**config.mk**
```make
export PLATFORM = asap7
export DESIGN_NAME = virtual_button_conditioner
export DESIGN_NICKNAME = d
export VERILOG_FILES = /design/src/rtl/virtual_button_conditioner_pkg.sv /design/src/rtl/virtual_button_channel.sv /design/src/rtl/virtual_button_conditioner.sv
export SDC_FILE = /design/constraint.sdc
export NUM_CORES = 1
export LEC_CHECK = 0
export BUFFER_PORTS_ARGS = -buffer_cell BUFx2_ASAP7_75t_R
export CORE_ASPECT_RATIO = 1.75
export CORE_UTILIZATION = 55
export CORNER = BC
export CTS_CLUSTER_DIAMETER = 50
export CTS_CLUSTER_SIZE = 12
export DETAILED_ROUTE_END_ITERATION = 10
export PLACE_DENSITY = 0.84
export SLEW_MARGIN = 20
export SYNTH_ARGS = -nofsm -noshare
export SYNTH_HDL_FRONTEND = slang
export SYNTH_HIERARCHICAL = 1
export SYNTH_MINIMUM_KEEP_SIZE = 0
export SYNTH_SLANG_ARGS = --single-unit
```
**constraint.sdc**
```tcl
# times in ps, capacitances in fF
create_clock -name CLK -period 620 [get_ports CLK]
set_input_delay 31 -clock CLK [delete_from_list [all_inputs] [get_ports CLK]]
set_output_delay 31 -clock CLK [all_outputs]
set_load 1 [all_outputs]
```
**src/rtl/virtual_button_conditioner_pkg.sv**
```systemverilog
// Shared constants, event payload and priority-encode helper for the virtual button path.
package virtual_button_conditioner_pkg;

  localparam int unsigned VIO_NUM_BUTTONS = 24;
  localparam int unsigned VIO_IDX_W       = 5;
  localparam int unsigned VIO_NUM_LEDS    = 8;

  // One cycle's press summary before it is registered
  typedef struct packed {
    logic                 valid;
    logic [VIO_IDX_W-1:0] index;
  } press_evt_t;

  // Index of the lowest set bit; 0 when nothing is set
  function automatic logic [VIO_IDX_W-1:0] lowest_set(input logic [31:0] v);
    logic [VIO_IDX_W-1:0] r;
    r = '0;
    for (int i = 31; i >= 0; i--) begin
      if (v[i]) r = VIO_IDX_W'(i);
    end
    return r;
  endfunction

endpackage

```
**src/rtl/virtual_button_channel.sv**
```systemverilog
// One button: retriggerable hold stretcher plus toggle flop.
module virtual_button_channel
  import virtual_button_conditioner_pkg::*;
#(
  parameter int unsigned HOLD_TICKS = 200,
  parameter int unsigned HOLD_W     = 8
) (
  input  logic CLK,
  input  logic RST,
  input  logic strobe,
  input  logic tick,
  output logic held,
  output logic toggle
);

  logic [HOLD_W-1:0] r_hold_cnt;
  logic [HOLD_W-1:0] hold_nxt;

  // Reload on strobe (wins over tick), otherwise count down once per tick
  always_comb begin
    hold_nxt = r_hold_cnt;
    if (strobe) begin
      hold_nxt = HOLD_W'(HOLD_TICKS);
    end else if (tick && (r_hold_cnt != '0)) begin
      hold_nxt = r_hold_cnt - HOLD_W'(1);
    end
  end

  // Hold counter, registered held level and toggle state
  always_ff @(posedge CLK) begin
    if (RST) begin
      r_hold_cnt <= '0;
      held       <= 1'b0;
      toggle     <= 1'b0;
    end else begin
      r_hold_cnt <= hold_nxt;
      held       <= (hold_nxt != '0);
      toggle     <= toggle ^ strobe;
    end
  end

endmodule

```
**src/rtl/virtual_button_conditioner.sv**
```systemverilog
// Conditions UART virtual button strobes into held levels, toggles and a press event stream.
module virtual_button_conditioner
  import virtual_button_conditioner_pkg::*;
#(
  parameter int unsigned NUM_BUTTONS = VIO_NUM_BUTTONS,
  parameter int unsigned TICK_CLKS   = 100000,
  parameter int unsigned HOLD_TICKS  = 200,
  parameter int unsigned HOLD_W      = 8,
  parameter int unsigned COUNT_W     = 16
) (
  input  logic                    CLK,
  input  logic                    RST,
  input  logic [NUM_BUTTONS-1:0]  buttons,
  output logic [NUM_BUTTONS-1:0]  buttons_held,
  output logic [NUM_BUTTONS-1:0]  buttons_toggle,
  output logic                    press_event,
  output logic [VIO_IDX_W-1:0]    press_index,
  output logic [COUNT_W-1:0]      press_count,
  output logic [VIO_NUM_LEDS-1:0] led_status
);

  localparam int unsigned TICK_W = (TICK_CLKS > 1) ? $clog2(TICK_CLKS) : 1;

  logic [TICK_W-1:0] r_tick_cnt;
  logic              tick_c;
  press_evt_t        evt_c;

  assign tick_c = (r_tick_cnt == TICK_W'(TICK_CLKS - 1));

  // Free-running hold-tick prescaler
  always_ff @(posedge CLK) begin
    if (RST) begin
      r_tick_cnt <= '0;
    end else if (tick_c) begin
      r_tick_cnt <= '0;
    end else begin
      r_tick_cnt <= r_tick_cnt + TICK_W'(1);
    end
  end

  // Per-button hold and toggle channels
  for (genvar i = 0; i < NUM_BUTTONS; i++) begin : g_chan
    virtual_button_channel #(
      .HOLD_TICKS (HOLD_TICKS),
      .HOLD_W     (HOLD_W)
    ) u_chan (
      .CLK    (CLK),
      .RST    (RST),
      .strobe (buttons[i]),
      .tick   (tick_c),
      .held   (buttons_held[i]),
      .toggle (buttons_toggle[i])
    );
  end

  // Summarise this cycle's strobes: any-set flag and lowest index
  always_comb begin
    evt_c       = '0;
    evt_c.valid = |buttons;
    evt_c.index = lowest_set(32'(buttons));
  end

  // Registered press event, sticky index and saturating press counter
  always_ff @(posedge CLK) begin
    if (RST) begin
      press_event <= 1'b0;
      press_index <= '0;
      press_count <= '0;
    end else begin
      press_event <= evt_c.valid;
      if (evt_c.valid) begin
        press_index <= evt_c.index;
        if (press_count != '1) press_count <= press_count + COUNT_W'(1);
      end
    end
  end

  assign led_status = VIO_NUM_LEDS'(buttons_toggle);

endmodule
```
==> run_summary.xml, run 1 <==
<?xml version="1.0" encoding="UTF-8"?>
<metrics>
  <group name="sta">
    <metric name="rsz0062_at_grt" unit="">false</metric>
    <metric name="slew_headroom" unit="">0.172</metric>
    <metric name="timing.fmax" unit="MHz">2460</metric>
    <metric name="period_needed" unit="ps">406</metric>
    <metric name="timing.final.setup_violations" unit="">0</metric>
    <metric name="fraction_of_the_cycle_the_final_worst_path_needs" unit="">0.655</metric>
    <metric name="hold_viol" unit="">0</metric>
    <metric name="finalClockSkew" unit="ps">6.74</metric>
    <metric name="setup_total_negative_slack" unit="ps">0</metric>
    <metric name="drv_slew" unit="">0</metric>
    <metric name="worst_slew_pin_slew" unit="ps">265</metric>
    <metric name="layout_setup_ws" unit="ps">214</metric>
  </group>
  <group name="global_routing">
    <metric name="grt_start_max_net_pins" unit="">99</metric>
    <metric name="grt.overflow.total" unit="">0</metric>
    <metric name="grt_first_pass_wirelength" unit="µm">6530</metric>
    <metric name="via_count_of_the_first_global_routing_pass" unit="">14300</metric>
    <metric name="groute.usage.overall" unit="">0.0946</metric>
  </group>
  <group name="yosys">
    <metric name="seq_total_area_yosys" unit="">0.359</metric>
    <metric name="postSynthAreaPerCell" unit="µm²">0.134</metric>
    <metric name="postSynthRegisterBits" unit="">279</metric>
    <metric name="synthesis.nets" unit="">1717</metric>
    <metric name="postSynth.asyncResetShare" unit="">0</metric>
    <metric name="synth.area.top_cells" unit="">DFFHQNx1, XNOR2x2, AO21x1</metric>
    <metric name="area_fraction_of_the_dominant_cell_type_after_synthesis" unit="">0.359</metric>
    <metric name="post-synth-top-count-cell" unit="">DFFHQNx1</metric>
    <metric name="synth_warnings" unit="">56</metric>
    <metric name="synth_largest_area_cell" unit="">DFFHQNx1</metric>
    <metric name="netlist_instances" unit="">1691</metric>
    <metric name="yosys.cell_types.count" unit="">40</metric>
    <metric name="area_of_the_mapped_netlist" unit="µm²">226</metric>
    <metric name="prevailing_post_synth_register_cell" unit="">DFFHQNx1</metric>
    <metric name="synth.cells.most_frequent" unit="">DFFHQNx1, INVx1, AO21x1</metric>
  </group>
  <group name="drt">
    <metric name="detailedRoute.firstIterationViolations" unit="">336</metric>
    <metric name="drt-wirelength-per-cell" unit="µm">2.01</metric>
    <metric name="antenna_left" unit="">0</metric>
    <metric name="firstDrtPassIters" unit="">4</metric>
    <metric name="route.detailed.vias_per_inst" unit="">7.56</metric>
    <metric name="drcViolationCount" unit="">0</metric>
    <metric name="drt_wl_total" unit="µm">4020</metric>
    <metric name="via_count" unit="">15100</metric>
  </group>
  <group name="status">
    <metric name="run_status" unit="">finished clean</metric>
  </group>
  <group name="floorplan">
    <metric name="dieArea" unit="µm²">500</metric>
    <metric name="row_count" unit="">99</metric>
    <metric name="floorplan.core_area" unit="µm²">408</metric>
    <metric name="io-pin-count" unit="">104</metric>
    <metric name="initial_standard_cell_utilization_of_the_core" unit="">0.554</metric>
    <metric name="die_height" unit="µm">28.8</metric>
    <metric name="chipWidth" unit="µm">17.3</metric>
  </group>
  <group name="setup_path">
    <metric name="worstPathArrival" unit="ps">459</metric>
    <metric name="rr_startpoint" unit="">r_tick_cnt[0]</metric>
    <metric name="critPathLaunch" unit="">r_tick_cnt[0]</metric>
    <metric name="worst-endpoint-required" unit="ps">673</metric>
    <metric name="setup.worst_path.end_class" unit="">register</metric>
    <metric name="crit_fanout" unit="">68</metric>
    <metric name="critical_path_startpoint_category" unit="">register</metric>
    <metric name="worst-setup-path-type" unit="">reg -&gt; reg</metric>
  </group>
  <group name="final_layout">
    <metric name="final.fill_count" unit="">1918</metric>
    <metric name="layoutNonFillerInstCount" unit="">2002</metric>
    <metric name="area_overhead_vs_synth" unit="%">6.60</metric>
    <metric name="drive_gt1_frac" unit="">0.302</metric>
    <metric name="finish.utilization" unit="">0.591</metric>
    <metric name="layout.nets" unit="">1831</metric>
    <metric name="antennaDiodeCount" unit="">0</metric>
  </group>
  <group name="place">
    <metric name="dp_slack" unit="ps">247</metric>
    <metric name="dp.final_hpwl" unit="µm">2800</metric>
    <metric name="numPortBuffers" unit="">103</metric>
    <metric name="gp_congestion" unit="">0.584</metric>
    <metric name="placed_cells" unit="">1909</metric>
  </group>
  <group name="clock_tree">
    <metric name="cts-buffers-inserted" unit="">27</metric>
    <metric name="cts-root-buf" unit="">BUFx8</metric>
    <metric name="clk_pin_slew" unit="ps">9</metric>
    <metric name="clock_tree.htree_level_count" unit="">1</metric>
    <metric name="cts_sinks" unit="">279</metric>
    <metric name="cts_buffer_depth" unit="">3</metric>
    <metric name="hold_buf_cts" unit="">63</metric>
    <metric name="ctsResizeCount" unit="">0</metric>
    <metric name="post-cts-setup-buffer-count" unit="">0</metric>
    <metric name="clk_latency" unit="ps">70</metric>
    <metric name="cts_tree" unit="">built</metric>
  </group>
  <group name="pwr">
    <metric name="total_power_density_per_cell_area" unit="nW/µm²">6400</metric>
    <metric name="design_power_total" unit="mW">1.54</metric>
    <metric name="power.leakage" unit="nW">150</metric>
    <metric name="irDropWorstVdd" unit="mV">3.84</metric>
  </group>
  <group name="hold_path">
    <metric name="min_path_type" unit="">in -&gt; reg</metric>
    <metric name="hold_start" unit="">buttons[0]</metric>
  </group>
  <group name="flow_run">
    <metric name="timing.max_cap.violations" unit="">0</metric>
  </group>
</metrics>
-- where the power goes --
part / internal, mW / switching (mW)
sequential: 0.704 / 0.0258
clock: 0.377 / 0.259
combinational: 0.0901 / 0.0872
total: 1.17 / 0.372
-- layout by cell type (no fill, tap or decap), types with 24 or more instances in the layout --
| cell type | n |
|---|---|
| XNOR2x1 | 24 |
| AND2x2 | 63 |
| NAND2x1 | 63 |
| OR4x1 | 34 |
| NOR3x1 | 26 |
| INVx1 | 212 |
| DFFHQNx1 | 279 |
| OA211x2 | 53 |
| AND4x1 | 52 |
| OA21x2 | 60 |
| AOI211x1 | 25 |
| AOI21x1 | 79 |
| AO21x1 | 125 |
| NAND3x1 | 47 |
| OAI21x1 | 50 |
| OR3x1 | 59 |
| AND4x2 | 24 |
| NOR2x1 | 63 |
| BUFx16f | 25 |
| AND5x1 | 48 |
| AND3x1 | 67 |
| BUFx2 | 166 |
| XNOR2x2 | 76 |
-- kinds of logic after synthesis --
kind of cell | synth area share
simple gates | 0.271
flops | 0.359
compound gates | 0.190
buf+inv | 0.104
xor+xnor | 0.0759
-- routing by layer --
metal,up-vias,wire (µm),GRT usage
M1,6023,-,-
M6,0,0,0
M4,80,332,0.0187
M2,8267,1380,0.196
M3,764,2220,0.221
M7,-,0,0
M5,0,84,0.0175
-- state kept, by name, summed over array words and instances, names as in the netlist --
signal and count:
g_chan.u_chan/r_hold_cnt 192, g_chan.u_chan/held 24, g_chan.u_chan/toggle 24, r_tick_cnt 17
press_count 16, press_index 5, press_event 1
-- through the flow --
step	hold slack (ps)	area, µm²
after floorplan	37.3	226
after global placement	38.5	228
after detailed placement	39.4	228
after CTS	0.255	241
after global routing	0.932	241
final	3.59	241
-- critical path, cell delays in order, from the launching register on --
cell      delay [ps]
DFFHQNx1          47
OR5x1             49
NOR2x1            14
AND5x2            70
BUFx6f            35
INVx1             26
OR4x1             35
XNOR2x1           21
OA211x2           25
AOI21x1            9
-- path summary, 6_finish.rpt --
check                                                      end  slack, ps  depth (start not counted)
worst max-delay path                    g_chan[21].u_chan/held        214                          9
worst min-delay path            g_chan[0].u_chan/r_hold_cnt[3]          4                          3
worst max register to register          g_chan[21].u_chan/held        214                          9
worst min register to register                 press_count[13]         41                          1
-- final cells by class --
type                    instances  area (µm²)  area share
clock buffers                  27        8.22      0.0341
clock inverters                 1       0.350     0.00145
inverters                     235        10.9      0.0454
multi-input cells            1091         122       0.505
flip-flops and latches        279        81.4       0.337
well taps                     198        5.77      0.0239
repair buffers                171        12.9      0.0535
Note: power is estimated with default switching activity, not from simulation.
==> run 2: changes to the inputs <==
Settings changed: ABC_AREA set to 1.
Clock period 620 ps to 420 ps, I/O delays scaled along.
==> run 2 against run 1 <==
- register-to-register slack got worse by 99 ps
- critical path depth increased by 3
- highest routed layer unchanged
- cell count increased by 31%
==> run_summary.xml, run 2 <==
<?xml version="1.0" encoding="UTF-8"?>
<metrics>
  <group name="setup_path">
    <metric name="rr_startpoint" unit="">r_tick_cnt[0]</metric>
    <metric name="critical_path_startpoint_category" unit="">register</metric>
    <metric name="setup.worst_path.end_class" unit="">register</metric>
    <metric name="ff2ff_path_depth" unit="">12</metric>
    <metric name="r2r_setup_slack" unit="ps">115</metric>
    <metric name="worst-setup-path-type" unit="">reg -&gt; reg</metric>
    <metric name="critical_path.reg2reg.endpoint" unit="">g_chan[21].u_chan/held</metric>
    <metric name="worst-endpoint-required" unit="ps">475</metric>
    <metric name="worstPathArrival" unit="ps">361</metric>
    <metric name="crit_fanout" unit="">32</metric>
  </group>
  <group name="place">
    <metric name="placed_cells" unit="">2486</metric>
    <metric name="gp_congestion" unit="">0.561</metric>
    <metric name="dp.final_hpwl" unit="µm">3720</metric>
    <metric name="numPortBuffers" unit="">103</metric>
  </group>
  <group name="hold_path">
    <metric name="hold_start" unit="">buttons[4]</metric>
    <metric name="holdPathStages" unit="">5</metric>
    <metric name="min_path_type" unit="">in -&gt; reg</metric>
    <metric name="hold_crit_endpoint" unit="">g_chan[4].u_chan/r_hold_cnt[1]</metric>
  </group>
  <group name="yosys">
    <metric name="yosys.cell_types.count" unit="">35</metric>
    <metric name="post-synth-top-count-cell" unit="">DFFHQNx1</metric>
    <metric name="synth.cells.most_frequent" unit="">DFFHQNx1, NAND2x1, INVx1</metric>
    <metric name="area_of_the_mapped_netlist" unit="µm²">281</metric>
    <metric name="synth_comb_area_leader" unit="">simple AND/OR/NAND/NOR gates</metric>
    <metric name="postSynthAreaPerCell" unit="µm²">0.125</metric>
    <metric name="seq_total_area_yosys" unit="">0.290</metric>
    <metric name="postSynth.asyncResetShare" unit="">0</metric>
    <metric name="area_fraction_of_the_dominant_cell_type_after_synthesis" unit="">0.290</metric>
    <metric name="synth_largest_area_cell" unit="">DFFHQNx1</metric>
    <metric name="synth.area.top_cells" unit="">DFFHQNx1, NOR3x1, NAND2x1</metric>
    <metric name="netlist_instances" unit="">2239</metric>
    <metric name="synthesis.nets" unit="">2265</metric>
    <metric name="post_synth_xor_area_fraction" unit="">0.0177</metric>
    <metric name="share_of_the_synthesized_area_in_compound_gates_ao_oa_aoi_oai" unit="">0.195</metric>
    <metric name="prevailing_post_synth_register_cell" unit="">DFFHQNx1</metric>
    <metric name="synth_adder_area_share" unit="">0</metric>
    <metric name="yosys.area_share.simple" unit="">0.409</metric>
    <metric name="synth_warnings" unit="">56</metric>
    <metric name="postSynthRegisterBits" unit="">279</metric>
  </group>
  <group name="drt">
    <metric name="drcViolationCount" unit="">0</metric>
    <metric name="drt-wirelength-per-cell" unit="µm">1.90</metric>
    <metric name="detailedRoute.firstIterationViolations" unit="">238</metric>
    <metric name="route.m3.wl" unit="µm">2870</metric>
    <metric name="via_count" unit="">17900</metric>
    <metric name="drt_wl_total" unit="µm">4960</metric>
    <metric name="route.detailed.vias_per_inst" unit="">6.83</metric>
    <metric name="route.layer.m2.wl" unit="µm">1650</metric>
    <metric name="top_layer_used" unit="">M5</metric>
    <metric name="dr_wl_m4" unit="µm">360</metric>
    <metric name="antenna_left" unit="">0</metric>
    <metric name="firstDrtPassIters" unit="">4</metric>
  </group>
  <group name="global_routing">
    <metric name="groute.usage.overall" unit="">0.101</metric>
    <metric name="grt_first_pass_wirelength" unit="µm">8340</metric>
    <metric name="via_count_of_the_first_global_routing_pass" unit="">18300</metric>
    <metric name="grt.overflow.total" unit="">0</metric>
    <metric name="grt_start_max_net_pins" unit="">73</metric>
  </group>
  <group name="clock_tree">
    <metric name="clk_latency" unit="ps">74</metric>
    <metric name="post-cts-setup-buffer-count" unit="">0</metric>
    <metric name="hold_buf_cts" unit="">100</metric>
    <metric name="clk_pin_slew" unit="ps">10</metric>
    <metric name="cts_tree" unit="">built</metric>
    <metric name="cts_buffer_depth" unit="">3</metric>
    <metric name="clock_tree.htree_level_count" unit="">1</metric>
    <metric name="cts-buffers-inserted" unit="">27</metric>
    <metric name="ctsResizeCount" unit="">0</metric>
    <metric name="cts-root-buf" unit="">BUFx8</metric>
    <metric name="cts_sinks" unit="">279</metric>
  </group>
  <group name="final_layout">
    <metric name="largest_register_ffs" unit="">192</metric>
    <metric name="layout_commonest_cell" unit="">DFFHQNx1</metric>
    <metric name="area_overhead_vs_synth" unit="%">8.23</metric>
    <metric name="finish.utilization" unit="">0.601</metric>
    <metric name="drive_gt1_frac" unit="">0.267</metric>
    <metric name="largest-register" unit="">g_chan.u_chan/r_hold_cnt</metric>
    <metric name="layoutNonFillerInstCount" unit="">2615</metric>
    <metric name="reg_top3" unit="">g_chan.u_chan/r_hold_cnt: 192 flops, g_chan.u_chan/held: 24 flops, g_chan.u_chan/toggle: 24 flops</metric>
    <metric name="layout.nets" unit="">2421</metric>
    <metric name="final_cell_mix" unit="">DFFHQNx1, NAND2x1, INVx1</metric>
    <metric name="final.fill_count" unit="">2459</metric>
    <metric name="antennaDiodeCount" unit="">0</metric>
  </group>
  <group name="floorplan">
    <metric name="dieArea" unit="µm²">608</metric>
    <metric name="io-pin-count" unit="">104</metric>
    <metric name="die_height" unit="µm">31.9</metric>
    <metric name="initial_standard_cell_utilization_of_the_core" unit="">0.556</metric>
    <metric name="chipWidth" unit="µm">19.1</metric>
    <metric name="row_count" unit="">110</metric>
    <metric name="floorplan.core_area" unit="µm²">505</metric>
  </group>
  <group name="sta">
    <metric name="rsz0062_at_grt" unit="">false</metric>
    <metric name="period_needed" unit="ps">305</metric>
    <metric name="worst_slew_pin_slew" unit="ps">275</metric>
    <metric name="timing.final.setup_violations" unit="">0</metric>
    <metric name="setup_total_negative_slack" unit="ps">0</metric>
    <metric name="fin_hold_ws" unit="ps">5.21</metric>
    <metric name="slew_headroom" unit="">0.141</metric>
    <metric name="hold_viol" unit="">0</metric>
    <metric name="fraction_of_the_cycle_the_final_worst_path_needs" unit="">0.727</metric>
    <metric name="drv_slew" unit="">0</metric>
    <metric name="timing.fmax" unit="MHz">3280</metric>
    <metric name="finalClockSkew" unit="ps">9.42</metric>
  </group>
  <group name="pwr">
    <metric name="power.leakage" unit="nW">189</metric>
    <metric name="total_power_density_per_cell_area" unit="nW/µm²">7850</metric>
    <metric name="design_power_total" unit="mW">2.38</metric>
    <metric name="irDropWorstVdd" unit="mV">5.04</metric>
  </group>
  <group name="flow_run">
    <metric name="timing.max_cap.violations" unit="">0</metric>
  </group>
  <group name="status">
    <metric name="run_status" unit="">finished clean</metric>
  </group>
</metrics>
## run 2: critical path: stages, from the launching register on
cell and delay (ps):
DFFHQNx1 43, NOR2x1 16, AND2x2 20, NAND2x2 10, INVx1 9, AND5x2 32, BUFx6f 29, INVx4 15
AOI21x1 35, AOI21x1 22, OAI21x1 10, NOR2x1 12, AOI21x1 9
## run 2: area by class of cell
class	count	area, µm²	share of cell area
inverter	328	16.5	0.0542
tap	220	6.42	0.0211
clock buffer	27	8.22	0.0271
timing repair buffer	215	16.1	0.0531
sequential	279	81.4	0.268
clock inverter	2	0.496	0.00163
multi-input combinational	1544	175	0.575
## run 2: metrics by stage
stage / cell area (µm²) / setup slack (ps)
2_1_floorplan: 281 / -7.18
3_3_place_gp: 288 / 129
3_5_place_dp: 288 / 126
4_1_cts: 304 / 122
5_1_grt: 304 / 108
6_report: 304 / 115
## run 2: cell families (layout without fill, tap and decap cells)
logic type,after synthesis,count (layout)
xor+xnor,31,31
simple gates,1048,1048
buf+inv,416,572
compound gates,465,465
flops,279,279
## run 2: worst max path at each step
stage | start | end | cells after the start
after floorplan | r_tick_cnt[9] | g_chan[0].u_chan/held | 10
after global placement | press_count[1] | press_count[3] | 15
after detailed placement | press_count[1] | press_count[3] | 15
after CTS | r_tick_cnt[0] | g_chan[21].u_chan/held | 12
after global routing | r_tick_cnt[0] | g_chan[21].u_chan/held | 12
final | r_tick_cnt[0] | g_chan[21].u_chan/held | 12
## run 2: per-layer routing
| metal | vias to the layer above | GRT usage |
|---|---|---|
| M1 | 7415 | - |
| M2 | 9772 | 0.195 |
| M3 | 603 | 0.251 |
| M4 | 68 | 0.0193 |
| M5 | 0 | 0.0152 |
| M6 | 0 | 0 |
| M7 | - | 0 |
## run 2: report_power, final
part / internal, mW / switching [mW] / leakage (nW)
Combinational: 0.131 / 0.225 / 135
Sequential: 1.03 / 0.0349 / 44.9
Clock: 0.563 / 0.398 / 8.53
==> run 3: changes to the inputs <==
Settings changed: PLACE_DENSITY 0.84 to 0.87.
Clock period 420 ps to 255 ps, I/O delays scaled along.
==> run 3 against run 2 <==
- the flow now finishes with violations (setup timing)
- wire length is 29% higher
- via count up 15%
- global-route usage grew 1.8 points
- cell count up 13%
- power grew 68%
- critical endpoint is now press_count[3]
- highest routed layer unchanged
==> run_summary.xml, run 3 (synthesis gave the netlist of run 2 again) <==
<?xml version="1.0" encoding="UTF-8"?>
<metrics>
  <group name="status">
    <metric name="run_status" unit="">finished, violations left</metric>
    <metric name="violations_in_the_final_reports" unit="">setup timing</metric>
  </group>
  <group name="sta">
    <metric name="hold_viol" unit="">0</metric>
    <metric name="timing.final.setup_violations" unit="">81</metric>
    <metric name="rsz0062_at_grt" unit="">true</metric>
    <metric name="fraction_of_the_cycle_the_final_worst_path_needs" unit="">1.12</metric>
    <metric name="finalClockSkew" unit="ps">7.06</metric>
    <metric name="fin_hold_ws" unit="ps">4.08</metric>
    <metric name="timing.fmax" unit="MHz">3510</metric>
    <metric name="slew_headroom" unit="">0.482</metric>
    <metric name="worst_slew_pin_slew" unit="ps">166</metric>
    <metric name="period_needed" unit="ps">285</metric>
    <metric name="layout_setup_ws" unit="ps">-30.1</metric>
    <metric name="drv_slew" unit="">0</metric>
  </group>
  <group name="flow_run">
    <metric name="timing.max_cap.violations" unit="">0</metric>
  </group>
  <group name="final_layout">
    <metric name="area_overhead_vs_synth" unit="%">22.1</metric>
    <metric name="drive_gt1_frac" unit="">0.374</metric>
    <metric name="final_cell_mix" unit="">BUFx3, DFFHQNx1, INVx1</metric>
    <metric name="reg_top3" unit="">g_chan.u_chan/r_hold_cnt: 192 flops, g_chan.u_chan/held: 24 flops, g_chan.u_chan/toggle: 24 flops</metric>
    <metric name="largest_register_ffs" unit="">192</metric>
    <metric name="antennaDiodeCount" unit="">0</metric>
    <metric name="largest-register" unit="">g_chan.u_chan/r_hold_cnt</metric>
    <metric name="layout_commonest_cell" unit="">BUFx3</metric>
    <metric name="layout.nets" unit="">2772</metric>
  </group>
  <group name="clock_tree">
    <metric name="cts_sinks" unit="">279</metric>
    <metric name="clk_latency" unit="ps">73</metric>
    <metric name="clk_pin_slew" unit="ps">10</metric>
    <metric name="cts-root-buf" unit="">BUFx8</metric>
    <metric name="cts_buffer_depth" unit="">3</metric>
    <metric name="cts_tree" unit="">built</metric>
    <metric name="cts-buffers-inserted" unit="">27</metric>
    <metric name="clock_tree.htree_level_count" unit="">1</metric>
  </group>
  <group name="drt">
    <metric name="drt_wl_total" unit="µm">6420</metric>
    <metric name="antenna_left" unit="">0</metric>
    <metric name="detailedRoute.firstIterationViolations" unit="">322</metric>
    <metric name="firstDrtPassIters" unit="">4</metric>
    <metric name="via_count" unit="">20600</metric>
    <metric name="drt-wirelength-per-cell" unit="µm">2.16</metric>
    <metric name="route.detailed.vias_per_inst" unit="">6.94</metric>
    <metric name="drcViolationCount" unit="">0</metric>
  </group>
  <group name="setup_path">
    <metric name="rr_startpoint" unit="">press_count[0]</metric>
    <metric name="critical_path.max_stage_delay" unit="ps">44</metric>
    <metric name="critPathLaunch" unit="">press_count[0]</metric>
    <metric name="critical_path.top_delay_family" unit="">simple AND/OR/NAND/NOR gates</metric>
    <metric name="critPathBufInv" unit="">1</metric>
    <metric name="worst-setup-path-type" unit="">reg -&gt; reg</metric>
    <metric name="setup.worst_path.end_class" unit="">register</metric>
    <metric name="critical_path.most_common_cell" unit="">NOR2x2</metric>
    <metric name="worstPathCellList" unit="">NOR2x2, AND3x4, NAND2x2, NOR2x2, NAND2x2, NOR2x2, NAND2x2, NOR2x2, AND3x4, AND3x2, AOI21x1, BUFx6f, AO21x1, NAND2x1, NOR2x1</metric>
    <metric name="worstPathArrival" unit="ps">346</metric>
    <metric name="cpMaxStageDelayCell" unit="">DFFHQNx1</metric>
    <metric name="crit_fanout" unit="">7</metric>
    <metric name="critical_path_startpoint_category" unit="">register</metric>
    <metric name="worst-endpoint-required" unit="ps">316</metric>
  </group>
  <group name="floorplan">
    <metric name="floorplan.core_area" unit="µm²">505</metric>
    <metric name="initial_standard_cell_utilization_of_the_core" unit="">0.556</metric>
    <metric name="io-pin-count" unit="">104</metric>
    <metric name="chipWidth" unit="µm">19.1</metric>
    <metric name="dieArea" unit="µm²">608</metric>
    <metric name="die_height" unit="µm">31.9</metric>
    <metric name="row_count" unit="">110</metric>
  </group>
  <group name="hold_path">
    <metric name="hold_start" unit="">buttons[2]</metric>
    <metric name="min_path_type" unit="">in -&gt; reg</metric>
  </group>
  <group name="pwr">
    <metric name="power.leakage" unit="nW">241</metric>
    <metric name="irDropWorstVdd" unit="mV">7.71</metric>
    <metric name="total_power_density_per_cell_area" unit="nW/µm²">11700</metric>
  </group>
  <group name="place">
    <metric name="dp_slack" unit="ps">-20.8</metric>
    <metric name="gp_congestion" unit="">0.594</metric>
    <metric name="dp.final_hpwl" unit="µm">4280</metric>
    <metric name="numPortBuffers" unit="">103</metric>
  </group>
  <group name="global_routing">
    <metric name="via_count_of_the_first_global_routing_pass" unit="">20500</metric>
    <metric name="grt.overflow.total" unit="">0</metric>
    <metric name="groute.usage.overall" unit="">0.119</metric>
    <metric name="grt_start_max_net_pins" unit="">37</metric>
    <metric name="grt_first_pass_wirelength" unit="µm">9600</metric>
  </group>
</metrics>
run 3: final timing paths:
check / to / slack [ps] / cells after the start
min: press_index[0] / 4 / 7
min reg2reg: g_chan[11].u_chan/toggle / 44 / 2
max: press_count[3] / -30 / 15
max reg2reg: press_count[3] / -30 / 15
run 3: final cells by class:
type                       count  area (µm²)
clock buffer                  27        8.22
clock inverter                 2       0.496
inverter                     328        17.0
sequential                   279        81.4
fill                        1870         162
timing repair buffer         566        51.0
multi-input combinational   1544         178
tap                          220        6.42
run 3: routing by layer:
layer	wire, µm	vias to the layer above	GRT usage
M1	-	8103	-
M2	1860	11300	0.213
M3	3860	1056	0.305
M4	500	167	0.0197
M5	196	0	0.0277
M6	0	0	0
M7	0	-	0
run 3: power by group:
part	leakage [nW]	total, mW	internal, mW	switching [mW]
clock	8.53	1.59	0.927	0.659
combinational	188	0.665	0.258	0.407
sequential	44.9	1.76	1.70	0.0595
run 3: worst reg2reg max path: stages, from the launching register on:
cell	delay, ps
DFFHQNx1	44
NOR2x2	14
AND3x4	21
NAND2x2	11
NOR2x2	12
NAND2x2	14
NOR2x2	13
NAND2x2	17
NOR2x2	11
AND3x4	21
AND3x2	14
AOI21x1	20
BUFx6f	21
AO21x1	18
NAND2x1	9
NOR2x1	11
run 3: repair_timing:
item                                   in CTS  in global routing
setup buffers                              30                 43
gates resized for setup                    31                 73
setup endpoints to repair                  53                 72
hold buffers                               88                  0
gates cloned                                5                  0
endpoints found under the hold margin     207                  0
pin swaps                                  43                100
run 3: metrics by stage:
step | power [mW] | setup TNS [ps] | utilization | cells | instance area, µm²
after detailed placement | 2.41 | -416 | 0.625 | 2778 | 316
after global placement | 2.39 | -201 | 0.625 | 2778 | 316
final | 4.01 | -820 | 0.679 | 2966 | 343
after global routing | 4.09 | -1224 | 0.679 | 2966 | 343
after CTS | 3.99 | -198 | 0.664 | 2929 | 336
after floorplan | 2.27 | -32758 | - | 2239 | 282
